$ cat src/rtl/instr_decode_exec.sv
// ----------------------------------------------------------------------------
// instr_decode_exec
//
// Instruction register, decoder and execute stage of the fetch-execute loop.
// The word the ROM returns for the current program counter is latched into
// IR each cycle. During the following cycle it executes against a 4 x 8-bit
// register file and the Z/C flags. Taken jumps and HALT go back to the
// program counter through JMP / JMP_OFFSET. The counter adds ADDR + 1 + d,
// where d = {0, +1, -2, -1} for offset codes 00/01/10/11.
//
// Instruction set:
//   00 rd rs f   ALU: f=00 ADD, 01 SUB, 10 AND, 11 OR. Writes Z and C.
//   01 rd imm4   LI:  rd = zero-extended imm4. Flags are unchanged.
//   10 cc xx off JUMP: cc=00 always, 01 Z, 10 !Z, 11 C.
//   11 111111    HALT. Every other 11xxxxxx code is a NOP.
//
// Ports:
//   CLK         in   rising-edge clock
//   RST         in   asynchronous active-high reset
//   ADDR        in   current program counter; it is captured into IR_ADDR
//   IMEM_DATA   in   instruction word at ADDR from the combinational ROM
//   JMP         out  jump request to the program counter (combinational)
//   JMP_OFFSET  out  offset code that goes with JMP (combinational)
//   RD_SEL      in   register-file observation select
//   RD_DATA     out  contents of the register picked by RD_SEL (combinational)
//   FLAG_Z      out  registered zero flag
//   FLAG_C      out  registered carry/borrow flag
//   HALTED      out  sticky halt indicator; only RST clears it
//   IR_ADDR     out  address of the instruction currently held in IR
// ----------------------------------------------------------------------------
module instr_decode_exec (
    input  logic       CLK,
    input  logic       RST,
    input  logic [7:0] ADDR,
    input  logic [7:0] IMEM_DATA,
    output logic       JMP,
    output logic [1:0] JMP_OFFSET,
    input  logic [1:0] RD_SEL,
    output logic [7:0] RD_DATA,
    output logic       FLAG_Z,
    output logic       FLAG_C,
    output logic       HALTED,
    output logic [7:0] IR_ADDR
);

    // Opcode classes, taken from IR[7:6]
    localparam logic [1:0] OP_ALU  = 2'b00;
    localparam logic [1:0] OP_LI   = 2'b01;
    localparam logic [1:0] OP_JUMP = 2'b10;
    localparam logic [1:0] OP_MISC = 2'b11;

    // Low six bits of the one MISC code that halts
    localparam logic [5:0] MISC_HALT = 6'h3F;

    // Offset codes that the counter turns into "go back to A" / "hold"
    localparam logic [1:0] OFF_BACK_TO_SELF = 2'b10;
    localparam logic [1:0] OFF_HOLD         = 2'b11;

    typedef enum logic {
        ST_RUN    = 1'b0,
        ST_HALTED = 1'b1
    } state_e;

    // ------------------------------------------------------------------
    // Helper functions
    // ------------------------------------------------------------------

    // ALU result. Bit 8 carries the new C flag: the carry out for ADD,
    // the borrow for SUB, and zero for the logical ops.
    function automatic logic [8:0] alu_compute(
        input logic [1:0] func,
        input logic [7:0] a,
        input logic [7:0] b
    );
        logic [8:0] result;
        case (func)
            2'b00:   result = {1'b0, a} + {1'b0, b};
            2'b01:   result = {(a < b), a - b};
            2'b10:   result = {1'b0, a & b};
            2'b11:   result = {1'b0, a | b};
            default: result = 9'h000;
        endcase
        return result;
    endfunction

    // Jump condition, tested against the flags as they are currently registered
    function automatic logic cond_met(
        input logic [1:0] cond,
        input logic       z,
        input logic       c
    );
        logic met;
        case (cond)
            2'b00:   met = 1'b1;
            2'b01:   met = z;
            2'b10:   met = ~z;
            2'b11:   met = c;
            default: met = 1'b0;
        endcase
        return met;
    endfunction

    // ------------------------------------------------------------------
    // State
    // ------------------------------------------------------------------
    logic [7:0] ir_r;
    logic [7:0] ir_addr_r;
    logic       ir_v_r;
    logic [7:0] reg_file_r [0:3];
    logic       flag_z_r;
    logic       flag_c_r;
    state_e     state_r;
    state_e     state_next_s;

    // ------------------------------------------------------------------
    // Decode signals
    // ------------------------------------------------------------------
    logic [1:0] opcode_s;
    logic [1:0] rd_idx_s;
    logic [1:0] rs_idx_s;
    logic [1:0] func_s;
    logic [1:0] cond_s;
    logic [1:0] off_s;
    logic [3:0] imm_s;

    logic       exec_valid_s;
    logic       is_alu_s;
    logic       is_li_s;
    logic       is_jump_s;
    logic       is_halt_s;
    logic       jump_taken_s;

    logic [8:0] alu_out_s;
    logic       reg_we_s;
    logic [7:0] reg_wdata_s;
    logic       flag_we_s;
    logic       flag_z_next_s;
    logic       flag_c_next_s;

    logic       jmp_s;
    logic [1:0] jmp_offset_s;

    assign opcode_s = ir_r[7:6];
    assign rd_idx_s = ir_r[5:4];
    assign rs_idx_s = ir_r[3:2];
    assign func_s   = ir_r[1:0];
    assign cond_s   = ir_r[5:4];
    assign off_s    = ir_r[1:0];
    assign imm_s    = ir_r[3:0];

    // An instruction only takes effect when IR is valid and the machine is running
    assign exec_valid_s = ir_v_r && (state_r == ST_RUN);

    // Instruction class decode, gated by validity
    always_comb begin
        is_alu_s     = 1'b0;
        is_li_s      = 1'b0;
        is_jump_s    = 1'b0;
        is_halt_s    = 1'b0;
        jump_taken_s = 1'b0;
        if (exec_valid_s) begin
            case (opcode_s)
                OP_ALU:  is_alu_s  = 1'b1;
                OP_LI:   is_li_s   = 1'b1;
                OP_JUMP: is_jump_s = 1'b1;
                OP_MISC: is_halt_s = (ir_r[5:0] == MISC_HALT);
                default: is_alu_s  = 1'b0;
            endcase
            jump_taken_s = is_jump_s && cond_met(cond_s, flag_z_r, flag_c_r);
        end else begin
            jump_taken_s = 1'b0;
        end
    end

    // Register-file write data and flag updates for the executing instruction
    always_comb begin
        alu_out_s     = alu_compute(func_s, reg_file_r[rd_idx_s], reg_file_r[rs_idx_s]);
        reg_we_s      = 1'b0;
        reg_wdata_s   = 8'h00;
        flag_we_s     = 1'b0;
        flag_z_next_s = flag_z_r;
        flag_c_next_s = flag_c_r;
        if (is_alu_s) begin
            reg_we_s      = 1'b1;
            reg_wdata_s   = alu_out_s[7:0];
            flag_we_s     = 1'b1;
            flag_z_next_s = (alu_out_s[7:0] == 8'h00);
            flag_c_next_s = alu_out_s[8];
        end else if (is_li_s) begin
            reg_we_s    = 1'b1;
            reg_wdata_s = {4'h0, imm_s};
        end else begin
            reg_we_s  = 1'b0;
            flag_we_s = 1'b0;
        end
    end

    // ------------------------------------------------------------------
    // Run/halt state machine
    // ------------------------------------------------------------------

    // State register
    always_ff @(posedge CLK or posedge RST) begin
        if (RST) begin
            state_r <= ST_RUN;
        end else begin
            state_r <= state_next_s;
        end
    end

    // Next state: a valid HALT is the only way in, and reset is the only way out
    always_comb begin
        state_next_s = state_r;
        case (state_r)
            ST_RUN: begin
                if (is_halt_s) begin
                    state_next_s = ST_HALTED;
                end else begin
                    state_next_s = ST_RUN;
                end
            end
            ST_HALTED: state_next_s = ST_HALTED;
            default:   state_next_s = ST_RUN;
        endcase
    end

    // Jump request to the counter. While halted, the counter holds. A HALT
    // sends it back to the HALT address. A taken jump passes its offset on.
    always_comb begin
        jmp_s        = 1'b0;
        jmp_offset_s = 2'b00;
        if (state_r == ST_HALTED) begin
            jmp_s        = 1'b1;
            jmp_offset_s = OFF_HOLD;
        end else if (is_halt_s) begin
            jmp_s        = 1'b1;
            jmp_offset_s = OFF_BACK_TO_SELF;
        end else if (jump_taken_s) begin
            jmp_s        = 1'b1;
            jmp_offset_s = off_s;
        end else begin
            jmp_s        = 1'b0;
            jmp_offset_s = 2'b00;
        end
    end

    // ------------------------------------------------------------------
    // Datapath registers
    // ------------------------------------------------------------------

    // IR stage. A redirect or a halt squashes the word captured at the same edge.
    always_ff @(posedge CLK or posedge RST) begin
        if (RST) begin
            ir_r      <= 8'h00;
            ir_addr_r <= 8'h00;
            ir_v_r    <= 1'b0;
        end else begin
            ir_r      <= IMEM_DATA;
            ir_addr_r <= ADDR;
            ir_v_r    <= !jmp_s && (state_r == ST_RUN);
        end
    end

    // Register file write port
    always_ff @(posedge CLK or posedge RST) begin
        if (RST) begin
            for (int i = 0; i < 4; i++) begin
                reg_file_r[i] <= 8'h00;
            end
        end else if (reg_we_s) begin
            reg_file_r[rd_idx_s] <= reg_wdata_s;
        end
    end

    // Z/C flags. ALU ops are the only instructions that update them.
    always_ff @(posedge CLK or posedge RST) begin
        if (RST) begin
            flag_z_r <= 1'b0;
            flag_c_r <= 1'b0;
        end else if (flag_we_s) begin
            flag_z_r <= flag_z_next_s;
            flag_c_r <= flag_c_next_s;
        end
    end

    // ------------------------------------------------------------------
    // Outputs
    // ------------------------------------------------------------------
    assign JMP        = jmp_s;
    assign JMP_OFFSET = jmp_offset_s;
    assign RD_DATA    = reg_file_r[RD_SEL];
    assign FLAG_Z     = flag_z_r;
    assign FLAG_C     = flag_c_r;
    assign HALTED     = (state_r == ST_HALTED);
    assign IR_ADDR    = ir_addr_r;

endmodule

$ cat config.mk
export PLATFORM = ihp-sg13g2
export DESIGN_NAME = instr_decode_exec
export DESIGN_NICKNAME = d
export VERILOG_FILES = /design/src/rtl/instr_decode_exec.sv
export SDC_FILE = /design/constraint.sdc
export NUM_CORES = 1
export LEC_CHECK = 0
export BUFFER_PORTS_ARGS = -buffer_cell sg13g2_buf_4
export CAP_MARGIN = 15
export CELL_PAD_IN_SITES_DETAIL_PLACEMENT = 0
export CELL_PAD_IN_SITES_GLOBAL_PLACEMENT = 1
export CORE_MARGIN = 20
export CORE_UTILIZATION = 35
export CTS_CLUSTER_SIZE = 6
export DETAILED_ROUTE_END_ITERATION = 7
export PLACE_DENSITY = 0.68
export SLEW_MARGIN = 30
export SYNTH_ARGS = -nofsm -noshare
export SYNTH_HDL_FRONTEND = slang
export SYNTH_SLANG_ARGS = --single-unit
$ cat constraint.sdc
create_clock -name CLK -period 2.1 [get_ports CLK]
set_input_delay 0.525 -clock CLK [delete_from_list [all_inputs] [get_ports CLK]]
set_output_delay 0.525 -clock CLK [all_outputs]
set_load 0.005 [all_outputs]
---- Word level (Yosys, flattened, before mapping) ----
Index checks and enable logic that the tools add are counted.
cells by class
  reduce and logical (&&, ||, !) cells .... 10
  mux-type cells .......................... 37
  equality and inequality tests ........... 10
  bitwise operators ....................... 7
  order comparisons ....................... 5
  add/sub/neg operators ................... 2
operators with widths
  operator                                                                      number
  8-bit 2-to-1 mux                                                              8
  8-bit binary-select mux with 2-bit select                                     3
  9-bit one-hot mux with 4 select lines                                         1
  32-bit bitwise mux                                                            1
  1-bit 2-to-1 mux                                                              17
  8-bit demux with 2-bit select                                                 1
  2-bit equality test, second input constant                                    6
  8-bit by 8-bit adder with 9-bit output                                        1
  3-bit >= comparator, second input constant                                    3
  2-bit NOT with 3-bit output                                                   3
  8-bit AND                                                                     1
  8-bit logical NOT                                                             1
  8-bit less-than comparator                                                    1
  8-bit OR                                                                      1
  8-bit subtractor                                                              1
  2-bit by 1-bit equality test with 1-bit output, second input constant         3
  6-bit equality test, second input constant                                    1
  2-bit logical NOT                                                             3
  2-bit 2-to-1 mux                                                              3
  1-bit logical AND                                                             4
  4-bit 2-to-1 mux                                                              1
  1-bit one-hot mux with 4 select lines                                         1
  3-bit by 1-bit less-than comparator with 1-bit output, second input constant  1
  1-bit NOT                                                                     2
  3 further kinds                                                               3
storage, ports and cells
  input port bits ......................... 20
  register bits after elaboration ......... 52

---- Logic depth before layout (Yosys ltp) ----
Gate-level depths: netlist of run 1.
  word-level depth ........................ 10
  depth in mapped cells ................... 12
  depth with buffers taken out ............ 9

---- Least setup slack after synthesis of run 1 ----
No wires, ideal clock.
  path type ............................... register -> register
  start point ............................. register ir_r[3]
  end point ............................... register reg_file_r[5] (netlist bit)
  arrival ................................. 1542 ps
  cell stages (with the launch flop) ...... 13
  setup slack ............................. 427 ps
  clock period less this slack ............ 1673 ps
  path buffers ............................ 3
  setup time .............................. 132 ps
  cells stage by stage .................... dfrbpq_1 -> buf_8 -> mux4_1 -> buf_4 -> nand2b_1 -> a221oi_1 -> buf_4 -> o21ai_1 -> a21oi_2 -> o21ai_1 -> a21o_2 -> nand4_1 -> o21ai_1
between the ends
  longest elaborated chain between the ends .. 8
ends and longest elaborated chain
  item                                                   line  RTL
  from (decl)                                            106   logic [7:0] ir_r;
  from (signal assigned)                                 254   ir_r <= 8'h00;
  from (signal assigned)                                 258   ir_r <= IMEM_DATA;
  2-bit NOT with 3-bit output (not written as such) *    177   alu_out_s = alu_compute(func_s, reg_file_r[rd_idx_s], reg_file_r[rs_idx_s]);
  8-bit binary-select mux with 2-bit select *            177
  8-bit 2-to-1 mux (not written as such) * (2 in a row)  177
  8-bit subtractor, or another cell as far along         78    2'b01: result = {(a < b), a - b};
  9-bit one-hot mux with 4 select lines *                76    case (func)
  8-bit 2-to-1 mux *                                     183   if (is_alu_s) begin
  32-bit bitwise mux *                                   271   reg_file_r[rd_idx_s] <= reg_wdata_s;
  to (signal, indexed assignment)                        271
  to (decl)                                              109   logic [7:0] reg_file_r [0:3];
Mark *: on every way between the ends. The rest lies on a longest branch, timed or not. The select of a mux whose other input is x is not followed.
A chain may end at the register's enable or synchronous reset.

---- Worst setup path in the final report of run 1 ----
  start point ............................. register ir_r[2]
  end point ............................... register reg_file_r[22] (netlist bit)
The elaborated chain is that of the path after synthesis.

==> out/qor.txt, run 1 <==
Status: finished, final reports clean
Fin crit period: 1.98 ns
Clk pin slew, worst setup/hold paths: 0.05 ns
DRT antenna net count: 0
CTS tree: built
CTS Buffer Depth: 2
Top-count cell post-synth: dfrbpq_1
Port buffer count: 41
Die height: 174 µm
Relative slew slack: 0.879
Leakage power: 0.671 µW
Total congestion overflow: 0
Top cells by area, synth: dfrbpq_1 (40%), mux4_1 (14%), o21ai_1 (6.9%)
Routed WL: 12800 µm
CTS hold repair buffers: 0
Yosys warns: 1
Die W: 174 µm
Clk network pwr share: 0.115
Power Density: 470 nW/µm²
Worst IR Drop VDD: 3.91 mV
Area leader, netlist: dfrbpq_1
Core Area: 17200 µm²
Min-delay worst type: reg2reg
Total of max-cap violations: 0
Number of remaining DRC errors: 0
Via count: 2916
Synth Instances: 365
Top cells by count, synth: dfrbpq_1 (52), o21ai_1 (48), nand2_1 (37)
Yosys cell types: 31
Final Hold Vio Count: 0
CP max stage cell: mux4_1
Final net count: 451
WL/cell: 29.5 µm
Crit-path max cell delay: 0.27 ns
Clk root buf: buf_4
N_taps: 0
Die area: 30400 µm²
Placed cell areas: 6910 µm²
Setup CP Type: reg2reg
Global routing usage on Metal2: 0.142
Proportion of layout cells with a drive suffix above 1: 0.152
CP max FO: 6
Clock skew: 0.00549 ns
Non-filler instance count after layout: 433
Most frequent CP cell: o21ai_1
Total GRT Usage: 0.0571
GR Layer Usage Metal3: 0.0922
Sequential power share: 0.526
Drt first pass iters: 4
Clk Latency, worst-skew pair: 0.23 ns
DP Wirelength: 10400 µm
Rows: 34
Maximum clock rate: 506 MHz
First-pass GRT wire length: 20200 µm
Sw Ratio: 0.280
Slew Viols, Final: 0
Busiest layer in global routing: Metal2
CTS H-tree lvls: 3
Grt Metal4 use: 0
Req. time, crit path: 2.20 ns
Vias in the first global route: 3050
Initial antenna violation count: 0
Post-Syn Area: 6320 µm²
Avg Inst Size Synth: 17.3 µm²
Routed vias/inst: 6.73
Combinational Power Share: 0.360
Worst-Margin Slew: 0.303 ns
Fillcell total: 1043
Tcrit/Tclk final: 0.941
Maximum number of pins on one net before global-route repair: 9
Worst Path Arrival: 2.08 ns
# IOs: 42
Final count of negative-setup-slack endpoints: 0
Placed insts: 418
TNS Setup: 0 ns
CTS Buf Count: 9
Ys flop type: dfrbpq_1
Sink Count: 52
Mapped Nets: 385
Starting density of the core: 0.367
DRT iter0 DRCs: 151
Area growth, synth to finish: 12.7%
Critical Path End Type: flop
Critical Path Start Type: flop
P_sw: 937 µW
Power Internal: 2410 µW
Max-fanout violation count: 0
Cells along the critical path: buf_2, mux4_1, a22oi_1, nand3b_1, o21ai_1, nor4_1, or4_1, and3_1, nand2b_1, o21ai_1
Sequential element share of the synthesized area: 0.403
Post-route cell area: 7120 µm²
Top cell type's share of synthesized area: 0.403
RePlAce Congestion: 0.524
Diode count: 0
Yosys reg bits: 52
==> metal layers <==
metal,vias up,wire [µm]
Metal1,1514,-
Metal2,1345,6680
Metal3,57,5760
Metal4,0,336
Metal5,-,0
==> worst paths after layout <==
| check | startpoint | endpoint | slack (ns) | cells after the start |
|---|---|---|---|---|
| min reg2reg | reg_file_r[7] | reg_file_r[7] | 0.32 | 2 |
| max reg2reg | ir_r[2] | reg_file_r[22] | 0.12 | 10 |
| min in group asynchronous | RST | reg_file_r[8] | 0.64 | 2 |
| max in group asynchronous | RST | reg_file_r[13] | 1.04 | 4 |
| max | ir_r[2] | reg_file_r[22] | 0.12 | 10 |
| min | reg_file_r[7] | reg_file_r[7] | 0.32 | 2 |
==> sequential cells by signal (all words and copies together) (netlist names) <==
signal,cells
HALTED,1
FLAG_C,1
ir_v_r,1
reg_file_r,32
IR_ADDR,8
FLAG_Z,1
ir_r,8
==> layout make-up <==
class / count / area (µm²) / area share
multi-input combinational: 275 / 3430 / 0.482
sequential: 52 / 2550 / 0.358
clock inverter: 4 / 21.8 / 0.00306
clock buffer: 9 / 131 / 0.0183
timing repair buffer: 82 / 925 / 0.130
inverter: 11 / 59.9 / 0.00841
==> power by group through the flow <==
stage,Clock (µW),Combinational (µW),Sequential (µW)
floorplan,0,911,1730
global placement,0,1200,1770
detailed placement,0,1200,1780
CTS,399,1210,1760
global route,432,1340,1780
finish,384,1210,1760
==> layout by cell type, fill, tap and decap left out, drive strengths merged, types with 3 or more instances in the layout <==
cell type / synthesis / layout
a21o: 7 / 7
a21oi: 17 / 17
a221oi: 4 / 4
a22oi: 6 / 6
and2: 9 / 9
buf: 27 / 91
dfrbpq: 52 / 52
inv: 11 / 15
mux2: 23 / 23
mux4: 24 / 24
nand2: 37 / 37
nand2b: 19 / 19
nand3: 9 / 9
nand3b: 4 / 4
nand4: 3 / 3
nor2: 29 / 29
nor2b: 11 / 11
nor3: 5 / 5
nor4: 5 / 5
o21ai: 48 / 48
or2: 9 / 9
==> stage by stage <==
step | hold slack (ns) | utilization | setup slack (ns) | total power [µW]
2_1_floorplan | 0.281 | - | 0.427 | 2640
3_3_place_gp | 0.295 | 0.402 | 0.0601 | 2970
3_5_place_dp | 0.303 | 0.402 | 0.0192 | 2980
4_1_cts | 0.319 | 0.411 | 0.00550 | 3360
5_1_grt | 0.336 | 0.414 | -0.00186 | 3550
6_report | 0.318 | 0.414 | 0.125 | 3350
==> critical path: cells and delay by family (launching register included) <==
kind | cells | cell delay, ns
flip-flops | 1 | 0.25
buffers and inverters | 1 | 0.19
AND/OR/NAND/NOR | 5 | 0.68
multiplexers | 1 | 0.27
AO/OA/AOI/OAI | 3 | 0.44
==> what timing repair did <==
item | in CTS | in global routing
pin swaps | 0 | 1
cloned | 0 | 0
hold endpoints to repair | 0 | 0
gates resized for setup | 4 | 8
setup endpoints to repair | 5 | 21
setup buffers | 0 | 2
==> cells by family (layout without fill, tap and decap cells) <==
logic type                Yosys count  count (layout)  synth area share
buffers and inverters              38             106            0.0577
muxes                              47              47             0.211
DFF                                52              52             0.403
xor gates and xnor gates            1               1           0.00230
and+or+nand+nor                   145             145             0.198
AOI/OAI and AO/OA                  82              82             0.128
No activity file was read; power rests on OpenSTA's default activity.
==> run 2: changes to the inputs <==
CTS_CLUSTER_SIZE = 5   (was 6)
RECOVER_POWER = 25   (was not set)
==> run 2 against run 1 <==
Against the previous run: sequential share of layout area is 0.12 points higher; routed wire length barely moved; register-to-register slack about the same; critical endpoint unchanged; count of clock-buffer cells in the layout unchanged; combinational power hardly changed; cell count did not move.
==> out/qor.txt, run 2 (same netlist as run 1, synthesis figures left out) <==
Status: finished, final reports clean
Cells along the critical path: buf_2, mux4_1, a22oi_1, nand3b_1, o21ai_1, nor4_1, or4_1, and3_1, nand2b_1, o21ai_1
Total of max-cap violations: 0
Final Hold Vio Count: 0
Area growth, synth to finish: 12.3%
Die area: 30400 µm²
Relative slew slack: 0.879
Number of remaining DRC errors: 0
Slew Viols, Final: 0
CTS Buf Count: 9
Setup CP Type: reg2reg
Via count: 2911
Area of the multi-input gates: 3430 µm²
N_taps: 0
Diode count: 0
Die W: 174 µm
Req. time, crit path: 2.20 ns
Critical Path End Type: flop
Max-fanout violation count: 0
CTS H-tree lvls: 3
Clk Latency, worst-skew pair: 0.23 ns
Final count of negative-setup-slack endpoints: 0
Critical Path Start Type: flop
DRT antenna net count: 0
Clk pin slew, worst setup/hold paths: 0.05 ns
Worst Path Buf+Inv: 1
Most frequent CP cell: o21ai_1
Min-delay worst type: reg2reg
Fillcell total: 1046
CP max stage cell: mux4_1
Core Area: 17200 µm²
Crit-path max cell delay: 0.27 ns
# IOs: 42
Worst hold slack: 0.319 ns
Maximum number of pins on one net before global-route repair: 9
FF/Latch Area: 2550 µm²
CTS hold repair buffers: 0
Routed vias/inst: 6.72
Total GRT Usage: 0.0571
Final net count: 451
Maximum clock rate: 506 MHz
Total congestion overflow: 0
Initial antenna violation count: 0
CTS tree: built
Power Density: 472 nW/µm²
TNS Setup: 0 ns
Leakage power: 0.669 µW
Worst IR Drop VDD: 3.94 mV
Rows: 34
Placed insts: 418
Post-layout util: 0.412
RePlAce Congestion: 0.524
DRT iter0 DRCs: 145
WL/cell: 29.5 µm
Fin crit period: 1.98 ns
Sink Count: 52
Non-filler instance count after layout: 433
CTS Buffer Depth: 2
First-pass GRT wire length: 20200 µm
Vias in the first global route: 3050
Clock skew: 0.00502 ns
Routed WL: 12800 µm
DP Wirelength: 10400 µm
Most common cell after layout, fill and taps aside: dfrbpq_1
Die height: 174 µm
Clk root buf: buf_4
Most frequent cells in the layout: dfrbpq_1 (49), o21ai_1 (48), nand2_1 (37), buf_1 (36), buf_4 (34)
Largest register by flop count: reg_file_r
Max FFs per register: 32
Worst-Margin Slew: 0.303 ns
Worst Path Arrival: 2.08 ns
Drt first pass iters: 4
Final Power: 3350 µW
CP max FO: 6
Starting density of the core: 0.367
R2r setup slk: 0.12 ns
Worst path top cell family by delay: simple AND/OR/NAND/NOR gates
Proportion of layout cells with a drive suffix above 1: 0.111
Tcrit/Tclk final: 0.941
Port buffer count: 41
## run 2: worst paths after layout
kind                               start             end  cells after the start
hold / removal             reg_file_r[6]   reg_file_r[6]                      2
max in group asynchronous            RST  reg_file_r[13]                      4
setup / recovery                 ir_r[2]  reg_file_r[22]                     10
hold reg to reg            reg_file_r[6]   reg_file_r[6]                      2
setup reg to reg                 ir_r[2]  reg_file_r[22]                     10
min in group asynchronous            RST   reg_file_r[8]                      2
## run 2: cell type report
cell class | instances | area share
flip-flops and latches | 52 | 0.360
inverters | 11 | 0.00844
multi-input cells | 275 | 0.483
clock buffers | 9 | 0.0184
repair buffers | 82 | 0.127
clock inverters | 4 | 0.00307
## run 2: per-layer routing
layer	routed length, µm	up-vias	GRT usage
Metal1	-	1514	-
Metal2	6700	1338	0.142
Metal3	5730	59	0.0922
Metal4	344	0	0
Metal5	0	-	0
## run 2: per-stage QoR
| stage | setup WS, ns | instance area [µm²] |
|---|---|---|
| final | 0.123 | 7100 |
| after detailed placement | 0.0192 | 6910 |
| after global routing | -0.00186 | 7100 |
| after global placement | 0.0601 | 6910 |
| after floorplan | 0.427 | 6320 |
| after CTS | 0.00550 | 7070 |
## run 2: repair_timing
item | CTS | global route
gates resized for setup | 4 | 8
setup endpoints to repair | 5 | 21
pin swaps | 0 | 1
setup buffers | 0 | 2
## run 2: worst reg2reg max path, delay by kind of cell, from the launching register on
| family | cells | stage delay [ns] |
|---|---|---|
| and+or+nand+nor | 5 | 0.68 |
| AOI/OAI and AO/OA | 3 | 0.45 |
| muxes | 1 | 0.27 |
| buffers and inverters | 1 | 0.19 |
| DFF | 1 | 0.25 |
## run 2: report_power, final
| group | switching, µW | internal, µW |
|---|---|---|
| Sequential | 139 | 1620 |
| Clock | 220 | 164 |
| Combinational | 581 | 621 |
| Total | 940 | 2410 |
==> run 3: changes to the inputs <==
CELL_PAD_IN_SITES_DETAIL_PLACEMENT = 1   (was 0)
==> run 3 against run 2 <==
Against the previous run: highest routed layer is now Metal5; fmax increased by 1.6%; worst setup slack gained 0.032 ns; flip-flop and latch count unchanged; routed wire length is 4.8% higher; critical path type unchanged; die area unchanged.
==> out/qor.txt, run 3 (same netlist as run 1, synthesis figures left out) <==
Status: finished, final reports clean
Worst IR Drop VDD: 3.66 mV
Largest register by flop count: reg_file_r
Number of remaining DRC errors: 0
Cells along the critical path: buf_2, mux4_1, a22oi_1, nand3b_1, o21ai_1, nor3_2, mux2_1, and4_1, nand2b_1, o21ai_1
Fillcell total: 1177
CP max stage cell: mux4_1
Initial antenna violation count: 0
Diode count: 0
Placed insts: 418
TNS Setup: 0 ns
Relative slew slack: 0.879
Leakage power: 0.627 µW
Power Density: 472 nW/µm²
R2r setup slk: 0.15 ns
Fin crit period: 1.95 ns
Total congestion overflow: 0
Final net count: 458
CTS Buf Count: 9
Clk Latency, worst-skew pair: 0.24 ns
Total GRT Usage: 0.0597
CTS Buffer Depth: 2
Die area: 30400 µm²
RePlAce Congestion: 0.524
Tcrit/Tclk final: 0.926
Global routing usage on Metal2: 0.148
DRT antenna net count: 0
RSZ-0062 raised after global routing: false
Drt first pass iters: 4
Rows: 34
Sink Count: 52
Maximum number of pins on one net before global-route repair: 9
Critical Path End Type: flop
DP Wirelength: 11000 µm
Busiest layer in global routing: Metal2
Worst Path Arrival: 2.04 ns
Die height: 174 µm
CP max FO: 4
Clk pin slew, worst setup/hold paths: 0.05 ns
# IOs: 42
Worst-Margin Slew: 0.302 ns
Clock skew: 0.0114 ns
Setup CP Type: reg2reg
Crit-path max cell delay: 0.27 ns
Max FFs per register: 32
Port buffer count: 41
CTS tree: built
WL/cell: 30.4 µm
Core Area: 17200 µm²
Slew Viols, Final: 0
Most frequent CP cell: o21ai_1
Starting density of the core: 0.367
N_taps: 0
Routed vias/inst: 6.63
Most frequent cells in the layout: dfrbpq_1 (48), o21ai_1 (48), buf_1 (42), nand2_1 (37), buf_4 (35)
Vias in the first global route: 3204
Area growth, synth to finish: 13.5%
Via count: 2918
First-pass GRT wire length: 21300 µm
Die W: 174 µm
Final count of negative-setup-slack endpoints: 0
Clk root buf: buf_4
Final Hold Vio Count: 0
GR Layer Usage Metal3: 0.0970
Non-filler instance count after layout: 440
Critical Path Start Type: flop
CTS hold repair buffers: 0
Req. time, crit path: 2.19 ns
Maximum clock rate: 514 MHz
DRT iter0 DRCs: 138
Max-fanout violation count: 0
Proportion of layout cells with a drive suffix above 1: 0.118
Grt Metal4 use: 0
CTS H-tree lvls: 3
Total of max-cap violations: 0
Min-delay worst type: reg2reg
Routed WL: 13400 µm
==> run 3: cell count changes in the layout (fill, tap and decap cells not counted), sizes merged <==
cell and delta:
buf +7
==> run 3: final cells by class <==
| class | instances | area [µm²] | share of cell area |
|---|---|---|---|
| multi-input combinational | 275 | 3450 | 0.480 |
| sequential | 52 | 2550 | 0.356 |
| timing repair buffer | 89 | 960 | 0.134 |
| clock buffer | 9 | 131 | 0.0182 |
| inverter | 11 | 59.9 | 0.00835 |
| clock inverter | 4 | 21.8 | 0.00304 |
==> run 3: metrics by stage <==
step	worst slack, ns	util	area (µm²)	hold slack, ns	power, µW
2_1_floorplan	0.427	-	6320	0.281	2640
5_1_grt	0.00345	0.417	7170	0.339	3590
3_5_place_dp	0.0112	0.402	6910	0.304	3000
4_1_cts	0.0187	0.411	7080	0.317	3380
3_3_place_gp	0.0601	0.402	6910	0.295	2970
6_report	0.154	0.417	7170	0.318	3390
==> run 3: metal layers <==
| layer | wire length (µm) | up-vias |
|---|---|---|
| Metal5 | 27 | - |
| Metal2 | 7210 | 1365 |
| Metal4 | 126 | 2 |
| Metal1 | - | 1522 |
| Metal3 | 6020 | 29 |
==> run 3: timing repair <==
| item | in CTS | in global routing |
|---|---|---|
| pin swaps | 0 | 6 |
| gates resized for setup | 3 | 13 |
| setup buffers | 0 | 9 |
| endpoints found under the setup margin | 5 | 27 |
==> run 3: worst max-delay path: cells and delay by family, from the launching register on <==
kind / cells / cell delay, ns
buffers and inverters: 1 / 0.15
AOI/OAI and AO/OA: 3 / 0.48
DFF: 1 / 0.25
and+or+nand+nor: 4 / 0.52
muxes: 2 / 0.41
==> run 3: final timing paths <==
check	from	depth (start not counted)	to
worst max-delay path	ir_r[5]	10	reg_file_r[23]
max in group asynchronous	RST	4	reg_file_r[5]
min in group asynchronous	RST	2	reg_file_r[8]
worst min-delay path	reg_file_r[5]	2	reg_file_r[5]
worst min register to register	reg_file_r[5]	2	reg_file_r[5]
worst max register to register	ir_r[5]	10	reg_file_r[23]
==> run 3: power breakdown <==
group | total [µW] | switching [µW] | internal, µW
logic | 1240 | 607 | 637
registers | 1760 | 138 | 1620
clock network | 380 | 216 | 164
total | 3390 | 961 | 2420
